[src/rtl/oreg_drain_ctrl_pkg.sv]
// Shared definitions for the output-register drain controller: word width,
// saturation limits, FSM state encoding and the per-column saturation function.
package oreg_drain_ctrl_pkg;

    // Wide enough to hold any sign-extended accumulator this block is built with
    localparam int SAT_BITS = 64;

    typedef enum logic {
        ST_IDLE  = 1'b0,
        ST_DRAIN = 1'b1
    } state_t;

    function automatic int word_width(input int fWidth, input int iWidth);
        return fWidth + iWidth;
    endfunction

    function automatic logic signed [SAT_BITS-1:0] MAX_W(input int w);
        logic signed [SAT_BITS-1:0] one;
        one = SAT_BITS'(1);
        return (one <<< (w - 1)) - one;
    endfunction

    function automatic logic signed [SAT_BITS-1:0] MIN_W(input int w);
        logic signed [SAT_BITS-1:0] one;
        one = SAT_BITS'(1);
        return -(one <<< (w - 1));
    endfunction

    // Clamp a sign-extended sum into a w-bit signed word; callers keep the low w bits
    function automatic logic signed [SAT_BITS-1:0] saturate(
        input logic signed [SAT_BITS-1:0] sum,
        input int                         w
    );
        if (sum > MAX_W(w)) begin
            return MAX_W(w);
        end else if (sum < MIN_W(w)) begin
            return MIN_W(w);
        end
        return sum;
    endfunction

endpackage

[src/rtl/oreg_drain_ctrl_reg.sv]
// One output-bank column: a write-enabled word register with asynchronous reset.
module oreg_drain_ctrl_reg #(
    parameter int W = 16
) (
    input  logic         clk_i,
    input  logic         oreg_rst_i,
    input  logic         i_we,
    input  logic [W-1:0] i_d,
    output logic [W-1:0] o_q
);

    logic [W-1:0] r_q;

    always_ff @(posedge clk_i or posedge oreg_rst_i) begin
        if (oreg_rst_i) begin
            r_q <= '0;
        end else if (i_we) begin
            r_q <= i_d;
        end
    end

    assign o_q = r_q;

endmodule

[src/rtl/oreg_drain_ctrl.sv]
// Captures one row of PE partial sums into a saturating register bank and
// drains it column by column onto a valid/ready stream.
module oreg_drain_ctrl
    import oreg_drain_ctrl_pkg::*;
#(
    parameter int F_WIDTH = 8,
    parameter int I_WIDTH = 8,
    parameter int G_BITS  = 4,
    parameter int N_COLS  = 4,
    localparam int W      = word_width(F_WIDTH, I_WIDTH),
    localparam int A      = W + G_BITS
) (
    input  logic              clk_i,
    input  logic              oreg_rst_i,
    input  logic              capture_i,
    input  logic [N_COLS*A-1:0] psum_i,
    output logic              capture_ready_o,
    output logic [W-1:0]      out_data_o,
    output logic              out_valid_o,
    input  logic              out_ready_i,
    output logic              out_last_o,
    output logic              frame_done_o,
    output logic              overrun_o
);

    localparam int IDX_W = $clog2(N_COLS);
    localparam logic [IDX_W-1:0] LAST_IDX = IDX_W'(N_COLS - 1);
    localparam logic [IDX_W-1:0] PENULT_IDX = IDX_W'(N_COLS - 2);

    logic [W-1:0]     w_satWord [N_COLS];
    logic [W-1:0]     w_regQ    [N_COLS];
    logic             w_capAccept;

    state_t           r_state;
    logic [IDX_W-1:0] r_idx;
    logic             r_valid;
    logic             r_last;
    logic             r_frameDone;
    logic             r_overrun;
    logic             r_capReady;

    assign w_capAccept = capture_i & r_capReady;

    for (genvar c = 0; c < N_COLS; c++) begin : gCol
        logic signed [SAT_BITS-1:0] w_sumExt;

        assign w_sumExt     = {{(SAT_BITS-A){psum_i[c*A + A - 1]}}, psum_i[c*A +: A]};
        assign w_satWord[c] = W'(saturate(w_sumExt, W));

        oreg_drain_ctrl_reg #(
            .W(W)
        ) uReg (
            .clk_i      (clk_i),
            .oreg_rst_i (oreg_rst_i),
            .i_we       (w_capAccept),
            .i_d        (w_satWord[c]),
            .o_q        (w_regQ[c])
        );
    end

    // Outputs are flops updated alongside the state so nothing reaches them from inputs
    always_ff @(posedge clk_i or posedge oreg_rst_i) begin
        if (oreg_rst_i) begin
            r_state     <= ST_IDLE;
            r_idx       <= '0;
            r_valid     <= 1'b0;
            r_last      <= 1'b0;
            r_frameDone <= 1'b0;
            r_overrun   <= 1'b0;
            r_capReady  <= 1'b1;
        end else begin
            r_frameDone <= 1'b0;
            case (r_state)
                ST_IDLE: begin
                    if (w_capAccept) begin
                        r_state    <= ST_DRAIN;
                        r_idx      <= '0;
                        r_valid    <= 1'b1;
                        r_last     <= 1'b0;
                        r_capReady <= 1'b0;
                    end
                end
                ST_DRAIN: begin
                    if (capture_i) begin
                        r_overrun <= 1'b1;
                    end
                    if (out_ready_i) begin
                        if (r_idx == LAST_IDX) begin
                            r_state     <= ST_IDLE;
                            r_idx       <= '0;
                            r_valid     <= 1'b0;
                            r_last      <= 1'b0;
                            r_capReady  <= 1'b1;
                            r_frameDone <= 1'b1;
                        end else begin
                            r_idx  <= r_idx + 1'b1;
                            r_last <= (r_idx == PENULT_IDX);
                        end
                    end
                end
                default: begin
                    r_state <= ST_IDLE;
                end
            endcase
        end
    end

    assign out_data_o      = r_valid ? w_regQ[r_idx] : '0;
    assign out_valid_o     = r_valid;
    assign out_last_o      = r_last;
    assign frame_done_o    = r_frameDone;
    assign overrun_o       = r_overrun;
    assign capture_ready_o = r_capReady;

endmodule

[config.mk]
export PLATFORM = ihp-sg13g2
export DESIGN_NAME = oreg_drain_ctrl
export DESIGN_NICKNAME = d
export VERILOG_FILES = /design/src/rtl/oreg_drain_ctrl_pkg.sv /design/src/rtl/oreg_drain_ctrl_reg.sv /design/src/rtl/oreg_drain_ctrl.sv
export SDC_FILE = /design/constraint.sdc
export NUM_CORES = 1
export LEC_CHECK = 0
export BUFFER_PORTS_ARGS = -buffer_cell sg13g2_buf_2
export CORE_ASPECT_RATIO = 1.25
export CORE_MARGIN = 18
export CORE_UTILIZATION = 47
export CTS_CLUSTER_SIZE = 7
export DETAILED_ROUTE_END_ITERATION = 12
export HOLD_SLACK_MARGIN = 0.08
export PLACE_DENSITY = 0.78
export SLEW_MARGIN = 10
export SYNTH_ARGS = -nofsm -noshare
export SYNTH_HDL_FRONTEND = slang
export SYNTH_HIERARCHICAL = 1
export SYNTH_SLANG_ARGS = --single-unit
export TNS_END_PERCENT = 100
[constraint.sdc]
create_clock -name clk_i -period 2.7 [get_ports clk_i]
set_input_delay 0.54 -clock clk_i [delete_from_list [all_inputs] [get_ports clk_i]]
set_output_delay 0.54 -clock clk_i [all_outputs]
set_load 0.005 [all_outputs]
* Word level (Yosys, flattened, before mapping)
Cells that the tools add are included.
** Storage, ports and cells
- Register bits after elaboration :: 72
- Bits of input ports :: 84
- Logic and storage cells :: 78
** Operators by class
- $add $sub $neg :: 1
- Magnitude comparators :: 9
- Equal/unequal tests :: 5
- Multiplexer cells :: 46
- Bitwise logic cells :: 3
- Reduce and logical (&&, ||, !) cells :: 3
** Operators by type and width (count)
- two-way mux 16 bit :: 15
- > comparator 20 x 16 -> 1 bit (second input constant) :: 4
- less-than comparator 20 x 16 -> 1 bit (second input constant) :: 4
- binary-select mux 16 bit (select 2 bit) :: 1
- two-way mux 1 bit :: 22
- case mux 1 bit (2 select lines) :: 4
- two-way mux 2 bit :: 3
- == test 2 bit (second input constant) :: 2
- inequality test 2 x 1 -> 1 bit (second input constant) :: 2
- case mux 2 bit (2 select lines) :: 1
- AND reduction 2 bit :: 2
- greater-or-equal comparator 3 bit (second input constant) :: 1
- inverter 2 -> 3 bit :: 1
- AND reduction 3 bit :: 1
- adder 2 x 1 -> 2 bit (second input constant) :: 1
- inequality test 2 bit (second input constant) :: 1
- bitwise AND 1 bit :: 1
- inverter 1 bit :: 1

* Depth between registers and ports, before layout
Gate-level depths: netlist of the first run.
- Depth after elaboration :: 5
- Gate-level depth with buffers :: 6

* Modules after synthesis
The synthesis of the first run kept the hierarchy.
** By module, submodules not included
- oreg_drain_ctrl_reg :: instances 4, cells an instance 35, area each 1181.2 µm², sequential area each 783.8 µm²
- oreg_drain_ctrl :: instances 1, cells an instance 225, area each 3273.1 µm², sequential area each 391.9 µm²

* Worst setup path after synthesis of the first run
No wires, ideal clock.
- Path kind :: in2reg
- Start :: input port capture_i
- End :: register gCol[0].uReg.r_q[10]
- Setup time :: 0.122 ns
- Arrival :: 1.277 ns
- Data required time :: 2.578 ns
- Path slack :: 1.301 ns
- Cell stages on the path :: 5
- Path buffers :: 2
- Cells stage by stage :: nand2b_1 > inv_1 > buf_16 > buf_16 > mux2_1
** On the way
- Longest elaborated chain between the ends :: 1
** Ends and longest elaborated chain
- from (decl) :: RTL line oreg_drain_ctrl.sv:15 : input logic capture_i,
- bitwise AND 1 bit :: RTL line oreg_drain_ctrl.sv:42 : assign w_capAccept = capture_i & r_capReady;
- net w_capAccept :: RTL line oreg_drain_ctrl.sv:32 : logic w_capAccept;
- to (signal assigned) :: RTL line oreg_drain_ctrl_reg.sv:18 : r_q <= i_d;
- to (decl) :: RTL line oreg_drain_ctrl_reg.sv:12 : logic [W-1:0] r_q;
The timed path passes the listed nets, and every way through them passes these cells.
A chain may end at the register's enable or synchronous reset.

* Worst setup path in the final report of the first run
- Start :: register r_idx[0]
- End :: output port out_data_o[2]
** On the way
- Longest elaborated chain between the ends :: 5
** Ends and longest elaborated chain
- from (decl) :: RTL line oreg_drain_ctrl.sv:35 : logic [IDX_W-1:0] r_idx;
- from (signal assigned) :: RTL line oreg_drain_ctrl.sv:96 : r_idx <= r_idx + 1'b1;
- inverter 2 -> 3 bit (not written as such) :: RTL line oreg_drain_ctrl.sv:108 : assign out_data_o = r_valid ? w_regQ[r_idx] : '0;
- binary-select mux 16 bit (select 2 bit) :: RTL line oreg_drain_ctrl.sv:108
- two-way mux 16 bit (not written as such) (2 in a row) :: RTL line oreg_drain_ctrl.sv:108
- two-way mux 16 bit :: RTL line oreg_drain_ctrl.sv:108
- to (decl) :: RTL line oreg_drain_ctrl.sv:18 : output logic [W-1:0] out_data_o,
Every way passes these cells. The select of a mux whose other input is x is not followed.

==> qor.yml, run 1 <==
synth_top_area_share_pct: 44.10
ys_seq_elements: 72
drive_gt1_share_pct: 38.59
drt_iter0_drc: 160
comb_power_share_pct: 24.3
r2r_setup_slack_ns: 1.28
syn_inst: 365
peakVddDrop_mv: 3.084
rr_startpoint: "capture_ready_o$_DFFE_PP1P_"
finalWorstSetupSlack_ns: 0.7493
fin_setup_tns_ns: 0
synth.area.mux_share_pct: 22.69
crit_fanout: 8
synth_comb_area_leader: "multiplexers"
dp_slack_ns: 0.9136
root_buffer: "buf_8"
rsz0062_at_grt: "no"
crit_end: "out_data_o[2]"
overflow: 0
grt_pass1_wl_microns: 21500
cts_sinks: 72
core-area_sq_um: 16690
period_needed_ns: 1.951
gp_congestion: 0.5308
tightest_slew_ns: 0.3719
areaGrowthSynthToFinish_pct: 12.61
p_per_area_nw_per_um2: 525.4
wl_microns: 13990
ant_nets: 0
end_kind: "output port"
die_w_microns: 152.7
n_tap_cell: 0
start_util_pct: 47.93
fin_util_pct: 53.98
worstSkewPairLatency_ns: 0.29
cts.repair.resized: 0
nNetsFinal: 573
viasPerCell: 5.723
hpwlAfterDp_microns: 11720
maxSlewHeadroom_pct: 85.17
port_buffers: 104
yosysWarnings: 7
synth_top_cells_by_area: "dfrbpq_1 44%, mux2_1 9.1%, buf_16 7.9%"
min_period_over_period_pct: 72.25
synth.most_common_cell: "dfrbpq_1"
die_height_microns: 181.8
rows: 38
grt_pass1_vias: 3033
n_antenna_cell: 0
finalHoldViolations: 0
clockBufferDepth: 2
finalMaxSlewViolations: 0
synth_xor_area_share_pct: 0.3630
hold_start: "overrun_o$_DFFE_PP0P_"
cts_tree: "done"
drv_fanout: 1
yosys.area.top_type: "dfrbpq_1"
htree_levels: 4
track_usage_pct: 7.050
antenna_found_initial: 0
wl_per_cell_microns: 28.27
cp_data_required_time_ns: 2.16
startpoint_type: "flip-flop"
clkSlewWorstSetupHoldPaths_ns: 0.03
wl_metal3_microns: 5828
fin_skew_ns: 0.006066
leakagePower_uw: 0.5552
ys_types: 26
pin_count: 105
setup_viol: 0
synthesis.nets: 449
hp-class: "flip-flop to flip-flop"
die-area_sq_um: 27760
dr_total_vias: 2833
max_freq_mhz: 512.6
dr.pass1.iters: 4
synth_compound_area_share_pct: 10.62
wl_metal4_microns: 271
r2r-end: "gCol[1].uReg/o_q[4]$_DFFE_PP0P_"
numCtsBuffers: 17
worstSetupStartpoint: "r_idx[0]$_DFFE_PP0P_"
syn_avg_cell_area_sq_um: 21.91
drc: 0
power_frac_seq_pct: 49.3
synthFlopType: "dfrbpq_1"
violations: "fanout limit"
ctsHoldBuffers: 0
yosysSeqAreaShare_pct: 44.10
p_int_uw: 3771
arrival_ns: 1.41
syn_area_sq_um: 7998
synthSimpleGateAreaFrac_pct: 5.467
switchingPower_uw: 961.1
pwr-share-clk_pct: 26.4
wl_metal2_microns: 7893
outcome: "finished, violations left"
rr_worst_depth: 5
synthTopCellsByCount: "72 x dfrbpq_1, 70 x inv_1, 40 x a21oi_2, 40 x mux2_1, 24 x mux2_2"
postCtsSetupBuffers: 0
swShare_pct: 20.31
grt_max_degree: 17
cap_violations: 0
crit_type: "flip-flop to output port"
==> state kept, by name, summed over array words and instances, names as in the netlist <==
name / count
capture_ready_o: 1
out_last_o: 1
overrun_o: 1
r_state: 1
gCol.uReg/o_q: 64
r_idx: 2
frame_done_o: 1
out_valid_o: 1
==> kinds of logic (layout without fill, tap and decap cells) <==
family | count (synthesis) | after routing
AOI/OAI and AO/OA | 69 | 69
buffers and inverters | 101 | 231
xor gates and xnor gates | 2 | 2
and+or+nand+nor | 41 | 41
muxes | 80 | 80
DFF | 72 | 72
==> metal layers <==
| layer | GRT usage [%] | share of wire (%) | vias up |
|---|---|---|---|
| Metal5 | 0 | 0 | - |
| Metal4 | 0 | 1.9 | 0 |
| Metal2 | 18.80 | 56 | 1252 |
| Metal3 | 10.42 | 42 | 29 |
| Metal1 | - | - | 1552 |
==> critical path: stages (launching register included) <==
cell and delay (ns):
dfrbpq_1 0.26, buf_1 0.35, mux4_1 0.33, and2_1 0.10, buf_2 0.08
==> how the worst min path moves through the flow <==
stage | to | depth (start not counted)
4_1_cts | overrun_o$_DFFE_PP0P_ | 1
3_5_place_dp | overrun_o$_DFFE_PP0P_ | 1
3_3_place_gp | out_valid_o$_DFFE_PP0P_ | 1
5_1_grt | overrun_o$_DFFE_PP0P_ | 1
2_1_floorplan | out_valid_o$_DFFE_PP0P_ | 1
6_report | overrun_o$_DFFE_PP0P_ | 1
==> power groups by stage <==
stage	registers, uW	clock network, uW	logic [uW]
floorplan	2240	0	1180
global placement	2330	0	1120
detailed placement	2350	0	1150
CTS	2340	1270	1150
global route	2380	1310	1230
finish	2330	1250	1150
==> layout make-up <==
type	instances	area, sq um
Fill cell	877	7679
Sequential cell	72	3527
Multi-Input combinational cell	192	3130
Timing Repair Buffer	136	1176
Clock buffer	17	749.3
Inverter	70	381.0
Clock inverter	8	43.55
==> stage by stage <==
step / total power (uW) / std cells / hold WS, ns / area, sq um
6_report: 4732 / 495 / 0.2910 / 9007
5_1_grt: 4922 / 495 / 0.3062 / 9007
4_1_cts: 4761 / 495 / 0.2931 / 9007
3_5_place_dp: 3498 / 470 / 0.2848 / 8214
3_3_place_gp: 3450 / 470 / 0.2676 / 8214
2_1_floorplan: 3417 / 365 / 0.2553 / 7998
==> cell usage in the layout, fill, tap and decap left out <==
master,count
buf_2,104
inv_1,78
dfrbpq_1,72
a21oi_2,40
mux2_1,40
buf_1,32
mux2_2,24
a21oi_1,23
and2_1,20
mux4_1,16
buf_16,16
o21ai_1,4
nor4_2,4
or2_1,4
nand4_1,4
nand3_1,3
nor2b_1,2
xnor2_1,2
nand2_2,1
nor3_2,1
nor2_1,1
a21o_1,1
nand2b_1,1
a22oi_1,1
buf_8,1
Power figures use the tool's default switching activity.
==> run 2, diff against run 1 <==
--- a/config.mk
+++ b/config.mk
@@ -12,7 +12,7 @@
 export CTS_CLUSTER_SIZE = 7
 export DETAILED_ROUTE_END_ITERATION = 12
 export HOLD_SLACK_MARGIN = 0.08
-export PLACE_DENSITY = 0.78
+export PLACE_DENSITY = 0.81
 export SLEW_MARGIN = 10
 export SYNTH_ARGS = -nofsm -noshare
 export SYNTH_HDL_FRONTEND = slang
==> constraint.sdc (replaced) <==
create_clock -name clk_i -period 1.7 [get_ports clk_i]
set_input_delay 0.34 -clock clk_i [delete_from_list [all_inputs] [get_ports clk_i]]
set_output_delay 0.34 -clock clk_i [all_outputs]
set_load 0.005 [all_outputs]
==> qor.yml, run 2 (same netlist as run 1, synthesis figures left out) <==
finalWorstSetupSlack_ns: 0.1727  # was 0.7493 ns
setup_viol: 0  # unchanged
rows: 38  # unchanged
swShare_pct: 20.72  # was 20.31%
cts_sinks: 72  # unchanged
rsz0062_at_grt: "no"  # unchanged
startpoint_type: "flip-flop"  # unchanged
leakagePower_uw: 0.5467  # was 0.5552 uW
power_frac_seq_pct: 49.0  # was 49.3%
port_buffers: 104  # unchanged
dr_total_vias: 2964  # was 2833
n_tap_cell: 0  # unchanged
antenna_found_initial: 0  # unchanged
core-area_sq_um: 16690  # unchanged
switchingPower_uw: 1576  # was 961.1 uW
root_buffer: "buf_8"  # unchanged
largest_reg_flops: 64  # unchanged
p_per_area_nw_per_um2: 834.9  # was 525.4 nW/um^2
multiInputGateArea_sq_um: 3130  # unchanged
r2r_setup_slack_ns: 0.45  # was 1.28 ns
tightest_slew_ns: 0.2671  # was 0.3719 ns
nNetsFinal: 581  # was 573
wl_per_cell_microns: 29.52  # was 28.27 microns
overflow: 0  # unchanged
fill_cells: 887  # was 877
min_period_over_period_pct: 89.84
crit_fanout: 8  # unchanged
cts_tree: "done"  # unchanged
die-area_sq_um: 27760  # unchanged
pwr-share-clk_pct: 26.3  # was 26.4%
drc: 0  # unchanged
clockBufferDepth: 2  # unchanged
start_util_pct: 47.93  # unchanged
grt_pass1_vias: 3181  # was 3033
placed_cells: 478  # was 470
comb_power_share_pct: 24.7  # was 24.3%
fin_util_pct: 54.60  # was 53.98%
drt_iter0_drc: 141  # was 160
drv_fanout: 1  # unchanged
clkSlewWorstSetupHoldPaths_ns: 0.03  # about the same
areaGrowthSynthToFinish_pct: 13.91  # was 12.61%
htree_levels: 4  # unchanged
period_needed_ns: 1.527
cap_violations: 0  # unchanged
hold_path_depth: 2  # was 1
regArea_sq_um: 3529  # was 3527 sq um
cp_data_required_time_ns: 1.36  # was 2.16 ns
gp_congestion: 0.5129  # was 0.5308
dp_slack_ns: 0.2605  # was 0.9136 ns
grt_pass1_wl_microns: 22600  # was 21500 microns
die_w_microns: 152.7  # unchanged
drive_gt1_share_pct: 40.16  # was 38.59%
pin_count: 105  # unchanged
postCtsSetupBuffers: 0  # unchanged
wl_microns: 14850  # was 13990 microns
hpwlAfterDp_microns: 11950  # was 11720 microns
rr_worst_depth: 5  # unchanged
finalMaxSlewViolations: 0  # unchanged
dr.pass1.iters: 4  # unchanged
peakVddDrop_mv: 11.81  # was 3.084 mV
track_usage_pct: 7.346  # was 7.050%
fin_skew_ns: 0.008720  # was 0.006066 ns
worstSkewPairLatency_ns: 0.30  # was 0.29 ns
finalHoldViolations: 0  # unchanged
outcome: "finished, violations left"  # unchanged
final_cell_mix: "111 x buf_2, 78 x inv_1, 71 x dfrbpq_1"  # was 104 x buf_2, 78 x inv_1, 72 x dfrbpq_1
grt_max_degree: 17  # unchanged
max_freq_mhz: 654.8
violations: "fanout limit"  # unchanged
crit_type: "flip-flop to output port"  # unchanged
hp-class: "input pin to flip-flop"  # was flip-flop to flip-flop
die_height_microns: 181.8  # unchanged
numCtsBuffers: 17  # unchanged
fin_cells: 503  # was 495
arrival_ns: 1.19  # was 1.41 ns
ctsHoldBuffers: 0  # unchanged
fin_setup_tns_ns: 0  # unchanged
n_antenna_cell: 0  # unchanged
layout_commonest_cell: "buf_2"  # unchanged
ant_nets: 0  # unchanged
p_int_uw: 6029  # was 3771 uW
viasPerCell: 5.893  # was 5.723
maxSlewHeadroom_pct: 89.35  # was 85.17%
end_kind: "output port"  # unchanged
==> run 2: changes by cell type in the layout (fill, tap and decap cells not counted) <==
cell,delta
buf_4,+2
buf_1,-2
dfrbpq_2,+1
buf_2,+7
buf_8,+1
dfrbpq_1,-1
==> run 2: final timing paths <==
path	from	to
worst max-delay path	r_idx[1]$_DFFE_PP0P_	out_data_o[4]
worst min-delay path	capture_i	overrun_o$_DFFE_PP0P_
worst max register to register	capture_ready_o$_DFFE_PP1P_	gCol[0].uReg/o_q[4]$_DFFE_PP0P_
worst min register to register	overrun_o$_DFFE_PP0P_	overrun_o$_DFFE_PP0P_
max in group asynchronous	oreg_rst_i	gCol[2].uReg/o_q[14]$_DFFE_PP0P_
min in group asynchronous	oreg_rst_i	gCol[3].uReg/o_q[6]$_DFFE_PP0P_
==> run 2: layer usage <==
layer   GRT usage [%]  part of all wire [%]  vias up  routed length [microns]
Metal3          10.44                    40       62                     5869
Metal2          20.15                    58     1333                     8604
Metal4              0                   2.5        0                      376
Metal1              -                     -     1569                        -
Metal5              0                     0        -                        0
==> run 2: critical path, cell delays in order (launching register included) <==
cell and delay (ns):
dfrbpq_1 0.21, buf_1 0.21, buf_1 0.16, mux4_1 0.15, and2_1 0.08, buf_2 0.08
==> run 2: what timing repair did <==
item	4_1_cts	5_1_grt
hold endpoints to repair	0	0
gates resized for setup	0	2
setup endpoints to repair	0	6
==> run 2: power by group through the flow <==
stage               Combinational (uW)  Sequential, uW  Clock, uW
floorplan                         1870            3560          0
global placement                  1810            3710          0
detailed placement                1860            3740          0
CTS                               1880            3740       2020
global route                      2000            3810       2090
finish                            1880            3730       2000
==> run 2: through the flow <==
stage	area, sq um	power [uW]	hold slack [ns]
2_1_floorplan	7998	5428	0.2553
3_3_place_gp	8310	5523	0.2714
5_1_grt	9110	7899	0.2191
4_1_cts	9103	7631	0.2373
6_report	9110	7606	0.2507
3_5_place_dp	8310	5599	0.2754
==> run 2: layout make-up <==
class | count | area share (%)
Sequential cell | 72 | 38.74
Multi-Input combinational cell | 192 | 34.36
Clock buffer | 17 | 8.225
Timing Repair Buffer | 144 | 14.02
Clock inverter | 8 | 0.4780
Inverter | 70 | 4.182
==> run 3, diff against run 2 <==
--- a/config.mk
+++ b/config.mk
@@ -6,13 +6,16 @@
 export NUM_CORES = 1
 export LEC_CHECK = 0
 export BUFFER_PORTS_ARGS = -buffer_cell sg13g2_buf_2
+export CELL_PAD_IN_SITES_DETAIL_PLACEMENT = 0
+export CELL_PAD_IN_SITES_GLOBAL_PLACEMENT = 2
 export CORE_ASPECT_RATIO = 1.25
 export CORE_MARGIN = 18
-export CORE_UTILIZATION = 47
-export CTS_CLUSTER_SIZE = 7
+export CORE_UTILIZATION = 35
+export CTS_BUF_LIST = sg13g2_buf_4 sg13g2_buf_8 sg13g2_buf_16
+export CTS_CLUSTER_SIZE = 8
 export DETAILED_ROUTE_END_ITERATION = 12
 export HOLD_SLACK_MARGIN = 0.08
-export PLACE_DENSITY = 0.81
+export PLACE_DENSITY = 0.85
 export SLEW_MARGIN = 10
 export SYNTH_ARGS = -nofsm -noshare
 export SYNTH_HDL_FRONTEND = slang
==> qor.yml, run 3 (same netlist as run 1, synthesis figures left out) <==
ant_nets: 0  # unchanged
layout_commonest_cell: "buf_2"  # unchanged
dp_slack_ns: 0.2698  # was 0.2605 ns
period_needed_ns: 1.549  # was 1.527 ns
outcome: "finished, violations left"  # unchanged
tightest_slew_ns: 0.2462  # was 0.2671 ns
overflow: 0  # unchanged
finalHoldViolations: 0  # unchanged
fin_skew_ns: 0.005034  # was 0.008720 ns
maxSlewHeadroom_pct: 90.18  # was 89.35%
viasPerCell: 5.599  # was 5.893
dr.pass1.iters: 4  # unchanged
peakVddDrop_mv: 9.283  # was 11.81 mV
grt_pass1_wl_microns: 22100  # was 22600 microns
drt_iter0_drc: 106  # was 141
rsz0062_at_grt: "no"  # unchanged
core-area_sq_um: 22430  # was 16690 sq um
cts.repair.resized: 0  # unchanged
finalWorstSetupSlack_ns: 0.1508  # was 0.1727 ns
startpoint_type: "flip-flop"  # unchanged
grt_pass1_vias: 3179  # was 3181
gp_congestion: 0.5312  # was 0.5129
wl_microns: 14560  # was 14850 microns
drv_fanout: 1  # unchanged
track_usage_pct: 5.785  # was 7.346%
htree_levels: 4  # unchanged
areaGrowthSynthToFinish_pct: 13.23  # was 13.91%
cts_sinks: 72  # unchanged
start_util_pct: 35.65  # was 47.93%
crit_fanout: 8  # unchanged
min_period_over_period_pct: 91.13  # was 89.84%
worstSkewPairLatency_ns: 0.29  # was 0.30 ns
grt_max_degree: 17  # unchanged
n_antenna_cell: 0  # unchanged
die_w_microns: 171.2  # was 152.7 microns
hp-class: "input pin to flip-flop"  # unchanged
crit_type: "flip-flop to output port"  # unchanged
drive_gt1_share_pct: 40.48  # was 40.16%
nNetsFinal: 577  # was 581
dr_total_vias: 2794  # was 2964
drc: 0  # unchanged
clockBufferDepth: 2  # unchanged
arrival_ns: 1.21  # was 1.19 ns
setup_viol: 0  # unchanged
fin_setup_tns_ns: 0  # unchanged
max_freq_mhz: 645.5  # was 654.8 MHz
leakagePower_uw: 0.8955  # was 0.5467 uW
pin_count: 105  # unchanged
port_buffers: 104  # unchanged
wl_per_cell_microns: 29.17  # was 29.52 microns
hpwlAfterDp_microns: 12260  # was 11950 microns
n_tap_cell: 0  # unchanged
antenna_found_initial: 0  # unchanged
cp_data_required_time_ns: 1.36  # about the same
die_height_microns: 205.0  # was 181.8 microns
p_per_area_nw_per_um2: 832.3  # was 834.9 nW/um^2
finalMaxSlewViolations: 0  # unchanged
cap_violations: 0  # unchanged
numCtsBuffers: 17  # unchanged
clkSlewWorstSetupHoldPaths_ns: 0.03  # about the same
root_buffer: "buf_8"  # unchanged
rows: 44  # was 38
end_kind: "output port"  # unchanged
final_cell_mix: "115 x buf_2, 78 x inv_1, 72 x dfrbpq_1"  # was 111 x buf_2, 78 x inv_1, 71 x dfrbpq_1
die-area_sq_um: 35100  # was 27760 sq um
cts_tree: "done"  # unchanged
ctsHoldBuffers: 0  # unchanged
postCtsSetupBuffers: 0  # unchanged
violations: "fanout limit"  # unchanged
largest_reg_flops: 64  # unchanged
run 3: cell types whose count changed in the layout (fill, tap and decap cells not counted):
| cell | change |
|---|---|
| dfrbpq_1 | +1 |
| buf_8 | -1 |
| buf_2 | +4 |
| buf_1 | -5 |
| buf_4 | -2 |
| dfrbpq_2 | -1 |
run 3: final timing paths:
check                           slack, ns  depth (start not counted)                         from                                to
worst max-delay path                 0.15                          4         r_idx[0]$_DFFE_PP0P_                    out_data_o[13]
worst max register to register       0.48                          5  capture_ready_o$_DFFE_PP1P_   gCol[0].uReg/o_q[1]$_DFFE_PP0P_
min in group asynchronous            0.30                          2                   oreg_rst_i   gCol[3].uReg/o_q[6]$_DFFE_PP0P_
max in group asynchronous            1.10                          3                   oreg_rst_i  gCol[2].uReg/o_q[11]$_DFFE_PP0P_
worst min-delay path                 0.26                          3                    capture_i       capture_ready_o$_DFFE_PP1P_
worst min register to register       0.28                          1        overrun_o$_DFFE_PP0P_             overrun_o$_DFFE_PP0P_
run 3: through the flow:
| step | util (%) | hold WS [ns] | power, uW | std cells | instance area, sq um |
|---|---|---|---|---|---|
| final | 40.37 | 0.2555 | 7537 | 499 | 9056 |
| after global routing | 40.37 | 0.2386 | 7855 | 499 | 9056 |
| after CTS | 40.37 | 0.2428 | 7597 | 499 | 9056 |
| after detailed placement | 36.83 | 0.2772 | 5587 | 474 | 8263 |
| after global placement | 36.83 | 0.2712 | 5535 | 474 | 8263 |
| after floorplan | - | 0.2553 | 5428 | 365 | 7998 |
run 3: where the power goes:
group | switching (uW) | internal [uW]
registers | 303 | 3380
logic | 645 | 1210
clock network | 584 | 1420
total | 1530 | 6000
run 3: layout make-up:
type | count | area (sq um)
Multi-Input combinational cell | 192 | 3130
Timing Repair Buffer | 140 | 1225
Inverter | 70 | 381.0
Clock buffer | 17 | 749.3
Clock inverter | 8 | 43.55
Fill cell | 1399 | 13380
Sequential cell | 72 | 3527
run 3: worst max-delay path, cell delays in order, from the launching register on:
cell      delay (ns)
dfrbpq_1        0.23
buf_2           0.23
mux4_1          0.30
and2_1          0.09
buf_2           0.07
run 3: routing by layer:
metal   wire length [microns]  track usage, %  vias up
Metal1                      -               -     1554
Metal2                   8155           14.38     1223
Metal3                   6333           9.249       17
Metal4                     66               0        0
Metal5                      0               0        -
